### config.mk
export PLATFORM = ihp-sg13g2
export DESIGN_NAME = mac_lane_array
export DESIGN_NICKNAME = d
export VERILOG_FILES = /design/src/rtl/mac_pkg.sv /design/src/rtl/mac_dot.sv /design/src/rtl/mac_lane_array.sv
export SDC_FILE = /design/constraint.sdc
export NUM_CORES = 1
export LEC_CHECK = 0
export BUFFER_PORTS_ARGS = -buffer_cell sg13g2_buf_2
export CAP_MARGIN = 20
export CORE_MARGIN = 20
export CORE_UTILIZATION = 25
export DETAILED_ROUTE_END_ITERATION = 8
export SLEW_MARGIN = 20
export SYNTH_ARGS = -nofsm -noshare
export SYNTH_HDL_FRONTEND = slang
export SYNTH_SLANG_ARGS = --single-unit
### constraint.sdc
create_clock -name clk -period 5.2 [get_ports clk]
set_input_delay 0.26 -clock clk [delete_from_list [all_inputs] [get_ports clk]]
set_output_delay 0.26 -clock clk [all_outputs]
set_load 0.02 [all_outputs]
### src/rtl/mac_pkg.sv
// Shared definitions for the MAC lane array: window state encoding and parameter defaults.
package mac_pkg;

  localparam int DEF_LANES  = 4;
  localparam int DEF_DATA_W = 8;
  localparam int DEF_ACC_W  = 24;
  localparam int DEF_OUT_W  = 16;
  localparam int DEF_CNT_W  = 8;

  typedef enum logic {
    EMPTY = 1'b0,
    FULL  = 1'b1
  } mac_state_t;

endpackage

### src/rtl/mac_dot.sv
// Combinational LANES-wide signed dot product of packed w and x, sign-extended to ACC_W.
module mac_dot
  import mac_pkg::*;
#(
  parameter int LANES  = DEF_LANES,
  parameter int DATA_W = DEF_DATA_W,
  parameter int ACC_W  = DEF_ACC_W
) (
  input  logic [LANES*DATA_W-1:0] w,
  input  logic [LANES*DATA_W-1:0] x,
  output logic [ACC_W-1:0]        beat_sum
);

  logic signed [DATA_W-1:0]   w_wi;
  logic signed [DATA_W-1:0]   w_xi;
  logic signed [2*DATA_W-1:0] w_prod;
  logic signed [ACC_W-1:0]    w_sum;

  always_comb begin
    w_sum  = '0;
    w_wi   = '0;
    w_xi   = '0;
    w_prod = '0;
    for (int unsigned i = 0; i < LANES; i++) begin
      w_wi   = w[i*DATA_W +: DATA_W];
      w_xi   = x[i*DATA_W +: DATA_W];
      w_prod = w_wi * w_xi;
      w_sum  = w_sum + ACC_W'(w_prod);
    end
  end

  assign beat_sum = w_sum;

endmodule

### src/rtl/mac_lane_array.sv
// Windowed multi-lane MAC with one-deep result register and valid/ready handshakes.
// Optional build macro MAC_SAT_EN: clamp the narrowed result and report clipping on ovf.
module mac_lane_array
  import mac_pkg::*;
#(
  parameter int LANES  = DEF_LANES,
  parameter int DATA_W = DEF_DATA_W,
  parameter int ACC_W  = DEF_ACC_W,
  parameter int OUT_W  = DEF_OUT_W,
  parameter int CNT_W  = DEF_CNT_W
) (
  input  logic                    clk,
  input  logic                    clear,
  input  logic                    in_valid,
  output logic                    in_ready,
  input  logic                    in_last,
  input  logic [LANES*DATA_W-1:0] w,
  input  logic [LANES*DATA_W-1:0] x,
  input  logic [OUT_W-1:0]        psum_in,
  output logic                    out_valid,
  input  logic                    out_ready,
  output logic [OUT_W-1:0]        psum_out,
  output logic [CNT_W-1:0]        out_beats,
  output logic                    ovf
);

  mac_state_t              r_state;
  logic signed [ACC_W-1:0] r_acc;
  logic [CNT_W-1:0]        r_cnt;
  logic [OUT_W-1:0]        r_psum;
  logic [CNT_W-1:0]        r_beats;
  logic                    r_ovf;

  logic [ACC_W-1:0]        w_beat_raw;
  logic signed [ACC_W-1:0] w_beat_sum;
  logic signed [OUT_W-1:0] w_psum_in_s;
  logic signed [ACC_W-1:0] w_psum_ext;
  logic signed [ACC_W-1:0] w_final;
  logic [OUT_W-1:0]        w_narrow;
  logic                    w_clip;
  logic [CNT_W-1:0]        w_cnt_inc;
  logic                    w_accept;
  logic                    w_accept_last;

  mac_dot #(
    .LANES (LANES),
    .DATA_W(DATA_W),
    .ACC_W (ACC_W)
  ) u_dot (
    .w       (w),
    .x       (x),
    .beat_sum(w_beat_raw)
  );

  assign w_beat_sum    = w_beat_raw;
  assign out_valid     = (r_state == FULL);
  assign in_ready      = !out_valid || out_ready;
  assign w_accept      = in_valid && in_ready;
  assign w_accept_last = w_accept && in_last;

  assign w_psum_in_s = psum_in;
  assign w_psum_ext  = ACC_W'(w_psum_in_s);
  assign w_final     = r_acc + w_beat_sum + w_psum_ext;
  assign w_cnt_inc   = (&r_cnt) ? r_cnt : r_cnt + CNT_W'(1);

`ifdef MAC_SAT_EN
  localparam logic signed [ACC_W-1:0] MAXV = {{(ACC_W-OUT_W+1){1'b0}}, {(OUT_W-1){1'b1}}};
  localparam logic signed [ACC_W-1:0] MINV = {{(ACC_W-OUT_W+1){1'b1}}, {(OUT_W-1){1'b0}}};

  always_comb begin
    w_narrow = w_final[OUT_W-1:0];
    w_clip   = 1'b0;
    if (w_final > MAXV) begin
      w_narrow = MAXV[OUT_W-1:0];
      w_clip   = 1'b1;
    end else if (w_final < MINV) begin
      w_narrow = MINV[OUT_W-1:0];
      w_clip   = 1'b1;
    end
  end
`else
  assign w_narrow = w_final[OUT_W-1:0];
  assign w_clip   = 1'b0;
`endif

  // Accumulator/counter follow accepted beats in either state; the FSM only owns the result slot.
  always_ff @(posedge clk) begin
    if (clear) begin
      r_state <= EMPTY;
      r_acc   <= '0;
      r_cnt   <= '0;
      r_psum  <= '0;
      r_beats <= '0;
      r_ovf   <= 1'b0;
    end else begin
      if (w_accept_last) begin
        r_acc <= '0;
        r_cnt <= '0;
      end else if (w_accept) begin
        r_acc <= r_acc + w_beat_sum;
        r_cnt <= w_cnt_inc;
      end

      case (r_state)
        EMPTY: begin
          if (w_accept_last) begin
            r_psum  <= w_narrow;
            r_beats <= w_cnt_inc;
            r_ovf   <= w_clip;
            r_state <= FULL;
          end
        end
        FULL: begin
          if (w_accept_last) begin
            r_psum  <= w_narrow;
            r_beats <= w_cnt_inc;
            r_ovf   <= w_clip;
            r_state <= FULL;
          end else if (out_ready) begin
            r_state <= EMPTY;
          end
        end
        default: r_state <= EMPTY;
      endcase
    end
  end

  assign psum_out  = r_psum;
  assign out_beats = r_beats;
  assign ovf       = r_ovf;

endmodule

### ihp-sg13g2_excerpts/config.mk
# Some lines of ihp-sg13g2/config.mk
# The design's config.mk overrides what is set with ?=.
export DONT_USE_CELLS += \
sg13g2_lgcp_1 \
sg13g2_sighold \
sg13g2_slgcp_1 \
sg13g2_dfrbp_2
export IO_PLACER_V ?= Metal2
export IO_PLACER_H ?= Metal3
export MIN_ROUTING_LAYER    ?= Metal2
export MAX_ROUTING_LAYER    ?= Metal5
### ihp-sg13g2_excerpts/tech.lef
# Some lines of ihp-sg13g2/lef/sg13g2_tech.lef
LAYER Metal2
  TYPE ROUTING ;
  DIRECTION VERTICAL ;
  PITCH 0.48 ;
  WIDTH 0.20 ;
END Metal2
LAYER Metal3
  TYPE ROUTING ;
  DIRECTION HORIZONTAL ;
  PITCH 0.42 ;
  WIDTH 0.20 ;
END Metal3
LAYER Metal4
  TYPE ROUTING ;
  DIRECTION VERTICAL ;
  PITCH 0.48 ;
  WIDTH 0.20 ;
END Metal4
LAYER Metal5
  TYPE ROUTING ;
  DIRECTION HORIZONTAL ;
  PITCH 0.42 ;
  WIDTH 0.20 ;
END Metal5
# Some lines of ihp-sg13g2/lef/sg13g2_stdcell.lef
SITE CoreSite
  CLASS CORE ;
  SIZE 0.48 BY 3.78 ;
END CoreSite
### ihp-sg13g2_excerpts/setRC.tcl
# Some lines of ihp-sg13g2/setRC.tcl
# kohm/um and pF/um, for estimates until the routed wires are extracted.
set_layer_rc -layer Metal2 -resistance 2.53519E-03 -capacitance 1.69121E-04
set_layer_rc -layer Metal3 -resistance 1.54329E-03 -capacitance 1.82832E-04
set_layer_rc -layer Metal4 -resistance 6.31424E-04 -capacitance 1.66454E-04
set_layer_rc -layer Metal5 -resistance 6.84051E-04 -capacitance 8.57431E-05
set_wire_rc -signal -resistance 2.07259E-03 -capacitance 1.73072E-04
set_wire_rc -clock -resistance 2.48603E-03 -capacitance 1.44812E-04
### ihp-sg13g2_excerpts/cells.lib
/* Parts of the Liberty data used for synthesis and timing (excerpt, values as in the source). It
   holds, for a selection of cell families, the type with the most total area after synthesis (run
   1). It also covers part of the worst setup path after synthesis (run 1). Some of that path's arcs
   have their delay table, with only the index points near the path's slews and loads. Further
   tables are examples, with their first few index points only. Other cells, attributes and tables
   are omitted. */
/* ihp-sg13g2/lib/sg13g2_stdcell_typ_1p20V_25C.lib */
library (sg13g2_stdcell_typ_1p20V_25C) {
  delay_model : table_lookup;
  capacitive_load_unit (1,pf);
  leakage_power_unit : "1pW";
  time_unit : "1ns";
  voltage_unit : "1V";
  nom_temperature : 25;
  nom_voltage : 1.2;
  operating_conditions (sg13g2_stdcell_typ_1p20V_25C) {
    process : 1;
    temperature : 25;
    voltage : 1.2;
  }
  power_lut_template (POWER_7x7ds1) {
    variable_1 : input_transition_time;
    variable_2 : total_output_net_capacitance;
  }
  lu_table_template (TIMING_DELAY_7x7ds1) {
    variable_1 : input_net_transition;
    variable_2 : total_output_net_capacitance;
  }
  cell (sg13g2_buf_1) {
    area : 7.2576;
    pin (X) {
      direction : "output";
      function : "A";
      max_capacitance : 0.3;
      timing () {
        related_pin : "A";
        timing_sense : positive_unate;
        timing_type : combinational;
        cell_rise (TIMING_DELAY_7x7ds1) {
          index_1 ("0.0186, 0.0966");
          index_2 ("0.001, 0.0234");
          values ( \
            "0.0497009, 0.115315", \
            "0.0829743, 0.149228" \
          );
        }
      }
    }
    pin (A) {
      direction : "input";
      capacitance : 0.00226339;
      rise_capacitance : 0.00229273;
      fall_capacitance : 0.00223405;
    }
  }
  cell (sg13g2_nand2_1) {
    area : 7.2576;
    cell_leakage_power : 81.2456;
    pin (Y) {
      direction : "output";
      function : "!(A*B)";
      max_capacitance : 0.3;
      internal_power () {
        related_pin : "B";
        rise_power (POWER_7x7ds1) {
          index_1 ("0.0186, 0.0966, 0.174");
          index_2 ("0.001, 0.0234");
          values ( \
            "0.00191815, 0.00206323", \
            "0.00176814, 0.00192937", \
            "0.00188254, 0.00186873" \
          );
        }
      }
    }
    pin (A) {
      direction : "input";
      capacitance : 0.00288593;
      rise_capacitance : 0.00292764;
      fall_capacitance : 0.00284422;
    }
    pin (B) {
      direction : "input";
      capacitance : 0.00297812;
      rise_capacitance : 0.00309603;
      fall_capacitance : 0.0028602;
    }
  }
  cell (sg13g2_nand3_1) {
    area : 9.072;
    pin (Y) {
      direction : "output";
      function : "!(A*B*C)";
      max_capacitance : 0.3;
      timing () {
        related_pin : "C";
        timing_sense : negative_unate;
        timing_type : combinational;
        cell_fall (TIMING_DELAY_7x7ds1) {
          index_1 ("0.0186, 0.0966, 0.174");
          index_2 ("0.001, 0.0234");
          values ( \
            "0.0571511, 0.192513", \
            "0.0828929, 0.223763", \
            "0.099889, 0.250183" \
          );
        }
      }
    }
    pin (A) {
      direction : "input";
      capacitance : 0.00287977;
      rise_capacitance : 0.00291574;
      fall_capacitance : 0.0028438;
    }
    pin (B) {
      direction : "input";
      capacitance : 0.00300949;
      rise_capacitance : 0.00311491;
      fall_capacitance : 0.00290407;
    }
    pin (C) {
      direction : "input";
      capacitance : 0.00297917;
      rise_capacitance : 0.00310025;
      fall_capacitance : 0.00285809;
    }
  }
  cell (sg13g2_o21ai_1) {
    area : 9.072;
    cell_leakage_power : 126.64;
    pin (Y) {
      direction : "output";
      function : "!((A1+A2)*B1)";
      max_capacitance : 0.3;
      timing () {
        related_pin : "A1";
        timing_sense : negative_unate;
        timing_type : combinational;
        cell_rise (TIMING_DELAY_7x7ds1) {
          index_1 ("0.0186, 0.0966");
          index_2 ("0.001, 0.0234");
          values ( \
            "0.0668415, 0.223627", \
            "0.0953483, 0.256032" \
          );
        }
      }
    }
    pin (A1) {
      direction : "input";
      capacitance : 0.00337155;
      rise_capacitance : 0.00346418;
      fall_capacitance : 0.00327892;
    }
    pin (A2) {
      direction : "input";
      capacitance : 0.0033406;
      rise_capacitance : 0.00352754;
      fall_capacitance : 0.00315366;
    }
    pin (B1) {
      direction : "input";
      capacitance : 0.00320963;
      rise_capacitance : 0.00329962;
      fall_capacitance : 0.00311964;
    }
  }
  cell (sg13g2_xnor2_1) {
    area : 14.5152;
    cell_leakage_power : 194.767;
    pin (Y) {
      direction : "output";
      function : "!(A^B)";
      max_capacitance : 0.3;
      timing () {
        related_pin : "B";
        timing_sense : non_unate;
        timing_type : combinational;
        cell_rise (TIMING_DELAY_7x7ds1) {
          index_1 ("0.0186, 0.0966, 0.174, 0.3294");
          index_2 ("0.001, 0.0234, 0.039");
          values ( \
            "0.04714, 0.18021, 0.270233", \
            "0.0754391, 0.216223, 0.306536", \
            "0.0931871, 0.250497, 0.341779", \
            "0.117208, 0.310498, 0.410206" \
          );
        }
      }
      internal_power () {
        related_pin : "B";
        rise_power (POWER_7x7ds1) {
          index_1 ("0.0186, 0.0966");
          index_2 ("0.001, 0.0234, 0.039");
          values ( \
            "0.00795466, 0.0079216, 0.00774113", \
            "0.00761747, 0.00777512, 0.00773681" \
          );
        }
      }
    }
    pin (A) {
      direction : "input";
      capacitance : 0.00562179;
      rise_capacitance : 0.00565498;
      fall_capacitance : 0.0055886;
    }
    pin (B) {
      direction : "input";
      capacitance : 0.00508831;
      rise_capacitance : 0.00510961;
      fall_capacitance : 0.00506701;
    }
  }
}
# The excerpt's cells in the synthesized netlist (run 1)
# synth_cell_usage
lib_cell	count	area_um2
xnor2_1	494	7170.5
nand2_1	520	3774.0
o21ai_1	342	3102.6
buf_1	201	1458.8
nand3_1	60	544.3
other types (35)	1581	18033.1
all cells	3198	34083.3

# Worst setup path after synthesis (run 1), arc by arc
# Ideal clock, no wire load.
# synth_path_start
path_kind	input-to-reg
port_arrival_ns	0.2600
# synth_arcs
lib_cell	pins	edges	input_transition_ns	fanout	output_load_pF	cell_delay_ns
buf_1	A -> X	rise -> rise	0.0000	3	0.0087	0.0642
nand2_1	A -> Y	rise -> fall	0.0448	3	0.0106	0.0808
xnor2_1	A -> Y	fall -> fall	0.0747	1	0.0051	0.1144
xnor2_1	B -> Y	fall -> rise	0.0545	2	0.0087	0.1070
xor2_1	B -> X	rise -> rise	0.1084	1	0.0051	0.1334
xnor2_1	B -> Y	rise -> rise	0.0808	3	0.0117	0.1365
xnor2_1	A -> Y	rise -> rise	0.1333	3	0.0118	0.1581
xor2_1	A -> X	rise -> rise	0.1336	2	0.0103	0.1759
xnor2_1	B -> Y	rise -> rise	0.1197	4	0.0177	0.1895
xnor2_1	A -> Y	rise -> rise	0.1820	3	0.0128	0.1784
mux2_1	S -> X	rise -> fall	0.1466	1	0.0025	0.1900
or4_1	B -> X	fall -> fall	0.0343	1	0.0022	0.1914
(+10 left out)	--	--	--	--	--	--
xnor2_1	B -> Y	rise -> rise	0.0839	4	0.0142	0.1532
nand3_1	C -> Y	rise -> fall	0.1512	1	0.0029	0.1074
a22oi_1	B1 -> Y	fall -> rise	0.0631	3	0.0144	0.1556
a21oi_2	A1 -> Y	rise -> fall	0.1615	3	0.0094	0.1015
o21ai_1	A1 -> Y	fall -> rise	0.0702	1	0.0062	0.1225
a21oi_2	A2 -> Y	rise -> fall	0.1023	2	0.0089	0.0885
o21ai_1	A1 -> Y	fall -> rise	0.0535	3	0.0148	0.1774
a21oi_2	A2 -> Y	rise -> fall	0.1810	3	0.0094	0.1102
o21ai_1	A1 -> Y	fall -> rise	0.0722	1	0.0031	0.1014
a21oi_1	A2 -> Y	rise -> fall	0.0742	1	0.0056	0.0849
xnor2_1	A -> Y	fall -> fall	0.0578	1	0.0033	0.0989
o21ai_1	A1 -> Y	fall -> rise	0.0450	1	0.0014	0.0794
# synth_path_end
t_arrival_ns	4.7000
required_time_ns	5.0734
slack_ns	0.3734

==> metrics, run 1 <==
status complete, no violations; GPL Wtd Cong 0.4919; initial antenna violation count 0; Mapped Cells between 3k and 4k; Worst-Margin Slew 0.4701 ns; most common cell in the synthesized netlist nand2_1; Yosys top cell by area xnor2_1; ys flop type dfrbpq_1; Final Max Tran Viols 0; Filler cells about 9.5k; CTS H-Tree Depth 3; fin crit period between 4 and 5 ns; clk buf depth 2; Worst Clk Skew 0.003008 ns; period utilisation layout 0.9307; routed vias 20.77k; max-fanout violation count 0; placement row count 96; Placed Instances 3361; number of buffers created by CTS 9; CP most frequent cell xnor2_1; Yosys top cell area share 0.2104; Post-Route Utilization 0.2818; design area 37690 µm²; largest net degree at the start of global routing 9; DR WL/cell 22.54 µm; crit end category flip-flop; Area contributors post-synth xnor2_1, nand2_1, o21ai_1; port bufs between 100 and 150; vias in the first global route 19.09k; ANT cells 0; CP max-delay cell mux2_2; DRC 0; most frequent cells after synthesis nand2_1, xnor2_1, o21ai_1; Setup TNS 0 ns; wl on Metal2 slightly below 40000 µm; CTS Root Cell buf_16; Die X about 400 µm; Worst Setup Start Kind input port; Metal3 wire length 37170 µm; Crit path largest cell delay 0.26 ns; first-pass GRT wire length 119200 µm; Synth cell types 40; TritonCTS clock tree built; Yosys warning total 1; clock-pin slew on the worst setup and hold paths roughly 0.020 ns; Initial Utilization 0.2548; CP Data Required Time between 5 and 6 ns; fmax 206.6 MHz; part of the Yosys area used for sequential elements 0.07043; WL Metal4 a little over 3000 µm; Post-Syn Area 34090 µm²; Hold WC Path Type in2reg; Routed WL about 80000 µm; total global-route track usage 0.05792; hpwl dp just under 70000 µm; Die ar. 167500 µm²; share of cells above drive strength 1 0.08891; Ports 112; Area Overhead vs Synth 10.58%; cell family with most CP delay XOR/XNOR gates; drt initial violations about 1.1k; Core ar. 133800 µm²; Setup CP Type in2reg; CP Data Arrival Time 4.88 ns; Final setup viols 0; max-cap check violation count 0; tap cells 0; Buf/Inv on CP 8; relative slew slack 0.8125; worst-path fanout max 6; filler-free cell count of the finished design 3543; clock sinks 49; Clock Latency Late Sink between 0.15 and 0.2 ns; Chip Height just over 400 µm; total gr overflow 0; Vias/cell 5.863; 1st-pass router iterations 5; nets between 3k and 4k; FF+latch count, synth 49; Hold Vio Cnt, Final 0; dpl cell area 34920 µm²; Routed Antenna Nets 0; Mapped Avg Cell Area roughly 11 µm²
==> final cells by class <==
type | instances | area, µm² | share of cell area
clock inverters | 7 | 38.10 | 0.001011
inverters | 102 | 557.0 | 0.01478
multi-input cells | 2756 | 28690 | 0.7612
flip-flops and latches | 49 | 2400 | 0.06369
repair buffers | 570 | 5233 | 0.1388
clock buffers | 9 | 408.2 | 0.01083
tie cells | 50 | 362.9 | 0.009627
==> worst register-to-register path, delay by kind of cell, from the launching register on <==
kind / cells / stage delay [ns]
AOI/OAI and AO/OA: 17 / 1.83
and+or+nand+nor: 7 / 0.87
xor gates and xnor gates: 6 / 0.84
buffers and inverters: 3 / 0.27
DFF: 1 / 0.22
==> routing by layer <==
metal | global-route usage | share of wire | vias to the layer above
Metal5 | 0 | 0.00054 | -
Metal1 | - | - | 11090
Metal3 | 0.1004 | 0.47 | 532
Metal2 | 0.1337 | 0.49 | 9148
Metal4 | 0.0004757 | 0.039 | 2
==> repair_timing <==
action	in CTS	in global routing
resized for setup	0	190
setup buffers	0	167
endpoints found under the setup margin	0	7
hold buffers	0	0
==> final timing paths <==
check / start / cells after the start / slack, ns / end
worst max register to register: r_acc[3]$_SDFFE_PP0P_ / 33 / 1.04 / psum_out[15]$_SDFFE_PP0P_
worst min-delay path: clear / 2 / 0.26 / psum_out[14]$_SDFFE_PP0P_
worst max-delay path: w[5] / 35 / 0.36 / psum_out[14]$_SDFFE_PP0P_
worst min register to register: out_beats[7]$_SDFFE_PP0P_ / 2 / 0.29 / out_beats[7]$_SDFFE_PP0P_
==> sequential cells by signal (all words and copies together) (netlist names) <==
signal and cells:
out_valid 1, r_acc 16, psum_out 16, out_beats 8
r_cnt 8
==> cells by family after synthesis <==
logic type                synth area share
muxes                              0.01182
AOI/OAI and AO/OA                   0.2143
buffers and inverters              0.09603
and+or+nand+nor                     0.3178
other                            0.0004259
DFF                                0.07043
xor gates and xnor gates            0.2892
==> cells in the final DEF (no fill, tap or decap), types with 4 or more instances in the layout <==
cell type / count
nor2_2: 8
o21ai_1: 342
a21o_1: 63
nand3_1: 60
and2_1: 90
a221oi_1: 46
nor3_2: 8
or2_1: 60
nand4_1: 16
or4_1: 6
nand2b_1: 75
xnor2_1: 494
a21o_2: 4
and4_1: 8
nor4_1: 6
buf_1: 357
xor2_1: 185
nand2_1: 495
nand2_2: 32
or3_1: 10
buf_2: 158
tiehi: 49
a22oi_1: 54
inv_1: 108
nor3_1: 57
a21oi_2: 22
nor2b_1: 50
dfrbpq_1: 49
nor4_2: 4
nand3b_1: 20
buf_16: 12
a21oi_1: 204
buf_4: 17
buf_8: 35
nor2_1: 289
and2_2: 5
mux2_1: 19
and3_1: 15
==> stage by stage <==
stage | hold WS (ns) | setup slack (ns)
2_1_floorplan | 0.2813 | 0.3735
3_3_place_gp | 0.2790 | -0.04627
3_5_place_dp | 0.2786 | -0.1238
4_1_cts | 0.2500 | 0.01687
5_1_grt | 0.2559 | -0.09714
6_report | 0.2581 | 0.3605
Power of run 1 is not shown: default switching activity piles up to over one toggle a cycle in this logic, so the estimate is an artifact.
==> run 2, diff against run 1 <==
--- a/config.mk
+++ b/config.mk
@@ -8,8 +8,9 @@
 export BUFFER_PORTS_ARGS = -buffer_cell sg13g2_buf_2
 export CAP_MARGIN = 20
 export CORE_MARGIN = 20
-export CORE_UTILIZATION = 25
+export CORE_UTILIZATION = 60
 export DETAILED_ROUTE_END_ITERATION = 8
+export PLACE_DENSITY = 0.8
 export SLEW_MARGIN = 20
 export SYNTH_ARGS = -nofsm -noshare
 export SYNTH_HDL_FRONTEND = slang
==> metrics, run 2 (synthesis results as in run 1) <==
Hold EP psum_out[14]$_SDFFE_PP0P_; Worst Setup Start Kind input port; Final setup viols 0 (unchanged); period utilisation layout 0.9581 (+0.02745); total gr overflow 0 (unchanged); tap cells 0 (unchanged); CTS Root Cell buf_8; port bufs 110 (unchanged); status complete, no violations; CTS H-Tree Depth 3 (unchanged); Crit path largest cell delay 0.20 ns (-0.06 ns); Die ar. 77480 µm² (-54%); Hold WC Path Type in2reg; first-pass GRT wire length 116200 µm (-2.5%); hpwl dp 62900 µm (-6.7%); fin crit period 4.982 ns (+0.1428 ns); flop-to-flop setup slack 0.85 ns (-0.19 ns); max-fanout violation count 0 (unchanged); Core ar. 55800 µm² (-58%); Hold Vio Cnt, Final 0 (unchanged); Setup CP Type in2reg; CTS Hold Bufs 0 (unchanged); Chip Height 278.3 µm (-32%); Hold Path Cell Cnt 2 (unchanged); Clock Latency Late Sink 0.18 ns (+0.02 ns); Post-Place Worst Slack -0.2137 ns (-0.08990 ns); number of buffers created by CTS 9 (unchanged); max-cap check violation count 0 (unchanged); multi-input logic area 28630 µm² (-0.21%); total global-route track usage 0.1196 (+0.06170); nets 3541 (-2.3%); Reg-to-Reg Start r_acc[0]$_SDFFE_PP0P_; CP Data Required Time 5.26 ns (+0.02 ns); drt initial violations 1634 (+53%); commonest non-fill, non-tap cell in the layout nand2_1; Routed Antenna Nets 0 (unchanged); largest net degree at the start of global routing 9 (unchanged); vias in the first global route 18.97k (-0.61%); FF-to-FF path depth 33 (unchanged); final worst slack 0.2178 ns (-0.1428 ns); fmax 200.7 MHz (-2.9%); Die X 278.3 µm (-32%); clk buf depth 2 (unchanged); Initial Utilization 0.6109 (+0.3561); Routed WL 76060 µm (-4.7%); Worst Clk Skew 0.003080 ns (+0.00007183 ns); Filler cells 3119 (-67%); reg2reg end psum_out[15]$_SDFFE_PP0P_; DRC 0 (unchanged); initial antenna violation count 0 (unchanged); CP max-delay cell xor2_1; share of cells above drive strength 1 0.07830 (-0.01061); GPL Wtd Cong 0.5316 (+8.1%); relative slew slack 0.8190 (+0.006491); routed vias 21.75k (+4.7%); CP most frequent cell xnor2_1; hold slack 0.2406 ns (-0.01747 ns); Vias/cell 6.285 (+7.2%); FF/Latch Area 2400 µm² (unchanged); critical hold path startpoint clear; Final Max Tran Viols 0 (unchanged); Worst-Margin Slew 0.4538 ns (-0.01627 ns); clock sinks 49 (unchanged); crit end category flip-flop; 1st-pass router iterations 4 (-1); ANT cells 0 (unchanged); DR WL/cell 21.98 µm (-2.5%); worst-path fanout max 6 (unchanged); CP Data Arrival Time 5.04 ns (+0.16 ns); Area Overhead vs Synth 6.547%; most frequent cells in the layout nand2_1, xnor2_1, o21ai_1; Ports 112 (unchanged); clock-pin slew on the worst setup and hold paths 0.03 ns (about the same); TritonCTS clock tree built; placement row count 62 (-35%)
## run 2: what timing repair did
action                     4_1_cts  5_1_grt
setup endpoints to repair        1        7
cloned                           0        0
resized for setup                1      107
setup buffers                    5      161
pin swaps                        3      189
## run 2: per-stage QoR
stage / utilization / cell area [µm²] / setup TNS (ns) / std cells
finish: 0.6509 / 36320 / 0 / 3461
global route: 0.6509 / 36320 / -0.2587 / 3461
CTS: 0.6202 / 34610 / 0 / 3300
detailed placement: 0.6149 / 34310 / -0.3797 / 3279
global placement: 0.6149 / 34310 / -0.001916 / 3279
floorplan: - / 34430 / 0 / 3246
## run 2: area by class of cell
| class | count | share of cell area |
|---|---|---|
| multi-input cells | 2756 | 0.7884 |
| repair buffers | 488 | 0.1133 |
| flip-flops and latches | 49 | 0.06610 |
| inverters | 102 | 0.01529 |
| tie cells | 50 | 0.009992 |
| clock buffers | 9 | 0.005845 |
| clock inverters | 7 | 0.001049 |
## run 2: worst max path at each step
stage / endpoint / startpoint
after floorplan: psum_out[15]$_SDFFE_PP0P_ / x[1]
after global placement: psum_out[15]$_SDFFE_PP0P_ / x[3]
after detailed placement: psum_out[15]$_SDFFE_PP0P_ / w[17]
after CTS: psum_out[15]$_SDFFE_PP0P_ / x[8]
after global routing: psum_out[15]$_SDFFE_PP0P_ / x[18]
final: psum_out[14]$_SDFFE_PP0P_ / x[19]
## run 2: layer usage
layer	routed length (µm)	GRT usage	up-vias
Metal1	-	-	10940
Metal2	40790	0.3297	9736
Metal5	2	0	-
Metal3	28340	0.1589	1075
Metal4	6938	0.009520	2
## run 2: worst max-delay path: cells and delay by family
family                 cells  cell delay (ns)
buffers and inverters      5             0.59
AND/OR/NAND/NOR            8             0.91
XOR/XNOR                  13             1.89
AO/OA/AOI/OAI             11             1.38
Power of run 2 is left out for the same reason.
==> run 3, diff against run 2 <==
--- a/config.mk
+++ b/config.mk
@@ -10,7 +10,7 @@
 export CORE_MARGIN = 20
 export CORE_UTILIZATION = 60
 export DETAILED_ROUTE_END_ITERATION = 8
-export PLACE_DENSITY = 0.8
+export PLACE_DENSITY = 0.9
 export SLEW_MARGIN = 20
 export SYNTH_ARGS = -nofsm -noshare
 export SYNTH_HDL_FRONTEND = slang
==> metrics, run 3 (synthesis results as in run 1) <==
port bufs 110 (unchanged); initial antenna violation count 0 (unchanged); total global-route track usage 0.1157 (-0.003881); Core ar. 55800 µm² (unchanged); vias in the first global route 19.00k (+0.15%); Die X 278.3 µm (unchanged); reg2reg end psum_out[15]$_SDFFE_PP0P_; clock-pin slew on the worst setup and hold paths 0.03 ns (about the same); first-pass GRT wire length 113300 µm (-2.5%); CP most frequent cell o21ai_1; max-fanout violation count 0 (unchanged); fmax 182.3 MHz (-9.2%); FF-to-FF path depth 33 (unchanged); Setup TNS -0.7831 ns (-0.7831 ns); Ports 112 (unchanged); tap cells 0 (unchanged); status finished, violations left; Clock Latency Late Sink 0.18 ns (about the same); CP max-delay cell xor2_1; Routed Antenna Nets 0 (unchanged); clock sinks 49 (unchanged); Worst Clk Skew 0.005344 ns (+0.002263 ns); number of buffers created by CTS 9 (unchanged); commonest non-fill, non-tap cell in the layout nand2_1; Setup CP Type in2reg; Buf/Inv on CP 4 (-1); relative slew slack 0.8475 (+0.02845); CP Depth 36 (-2.7%); Die ar. 77480 µm² (unchanged); ANT cells 0 (unchanged); Metal2 Resource Use GR 0.3104 (-0.01932); Worst-Margin Slew 0.3825 ns (-0.07133 ns); Hold Vio Cnt, Final 0 (unchanged); CTS H-Tree Depth 3 (unchanged); CP Data Required Time 5.25 ns (about the same); Crit path largest cell delay 0.25 ns (+0.05 ns); GR peak layer Metal2; Final Max Tran Viols 0 (unchanged); GPL Wtd Cong 0.5053 (-4.9%); CP startpoint w[17]; most frequent cells in the layout nand2_1, xnor2_1, buf_1; TritonCTS clock tree built; worst setup path end psum_out[15]$_SDFFE_PP0P_; placement row count 62 (unchanged); clk buf depth 2 (unchanged); cell family with most CP delay XOR/XNOR gates; Worst Setup Start Kind input port; Routed WL 82260 µm (+8.1%); Final setup viols 5 (+5); Reg-to-Reg Start r_acc[0]$_SDFFE_PP0P_; total gr overflow 0 (unchanged); period utilisation layout 1.055 (+0.09678); CTS Root Cell buf_8; crit end category flip-flop; DR WL/cell 23.21 µm (+5.6%); final worst slack -0.2855 ns (-0.5032 ns); max-cap check violation count 0 (unchanged); Area Overhead vs Synth 8.741%; worst-path fanout max 8 (+2); RSZ-0062 raised after global routing yes; critical hold path startpoint clear; Metal3 GRT Util 0.1653 (+0.006414); Vias/cell 6.572 (+4.6%); largest net degree at the start of global routing 9 (unchanged); violated checks setup timing; Chip Height 278.3 µm (unchanged); GRT Metal4 Usage 0.003173 (-0.006347); share of cells above drive strength 1 0.07534 (-0.002962); drt initial violations 2087 (+28%); nets 3624 (+2.3%); fin crit period 5.485 ns (+0.5032 ns); Hold WC Path Type in2reg; 1st-pass router iterations 5 (+1); routed vias 23.29k (+7.1%); hpwl dp 59740 µm (-5.0%); CP Data Arrival Time 5.54 ns (+0.50 ns); Initial Utilization 0.6109 (unchanged); DRC 0 (unchanged); flop-to-flop setup slack 0.43 ns (-0.42 ns)
[run 3: through the flow]
stage,instance area [µm²],std cells,hold WS [ns],worst slack (ns),utilization
after floorplan,34430,3246,0.2813,0.3735,-
after global placement,34390,3292,0.2780,-0.03369,0.6163
after detailed placement,34390,3292,0.2779,-0.2333,0.6163
after CTS,34720,3319,0.2351,0.02896,0.6223
after global routing,37060,3544,0.2327,-0.6037,0.6643
final,37060,3544,0.2434,-0.2855,0.6643
[run 3: metal layers]
| metal | wire [µm] | share of wire |
|---|---|---|
| Metal2 | 40070 | 0.49 |
| Metal3 | 30820 | 0.37 |
| Metal4 | 11250 | 0.14 |
| Metal5 | 130 | 0.0016 |
[run 3: repair_timing]
| item | 4_1_cts | 5_1_grt |
|---|---|---|
| gates resized for setup | 1 | 120 |
| hold endpoints to repair | 0 | 0 |
| setup endpoints to repair | 2 | 7 |
| setup buffers | 11 | 225 |
| hold buffers | 0 | 0 |
| pin swaps | 10 | 183 |
[run 3: worst min-delay path by stage]
stage | to | slack (ns) | cells past startpoint
after floorplan | r_cnt[7]$_SDFFE_PP0P_ | 0.28 | 2
after global placement | psum_out[15]$_SDFFE_PP0P_ | 0.28 | 2
after detailed placement | psum_out[15]$_SDFFE_PP0P_ | 0.28 | 2
after global routing | psum_out[14]$_SDFFE_PP0P_ | 0.23 | 2
final | psum_out[14]$_SDFFE_PP0P_ | 0.24 | 2
after CTS | psum_out[14]$_SDFFE_PP0P_ | 0.24 | 2
[run 3: final cells by class]
class | instances | area [µm²]
Sequential cell | 49 | 2400
Tie cell | 50 | 362.9
Fill cell | 2794 | 18730
Clock inverter | 7 | 38.10
Inverter | 102 | 555.2
Multi-Input combinational cell | 2756 | 28630
Clock buffer | 9 | 212.3
Timing Repair Buffer | 571 | 4864
Power of run 3 is left out for the same reason.
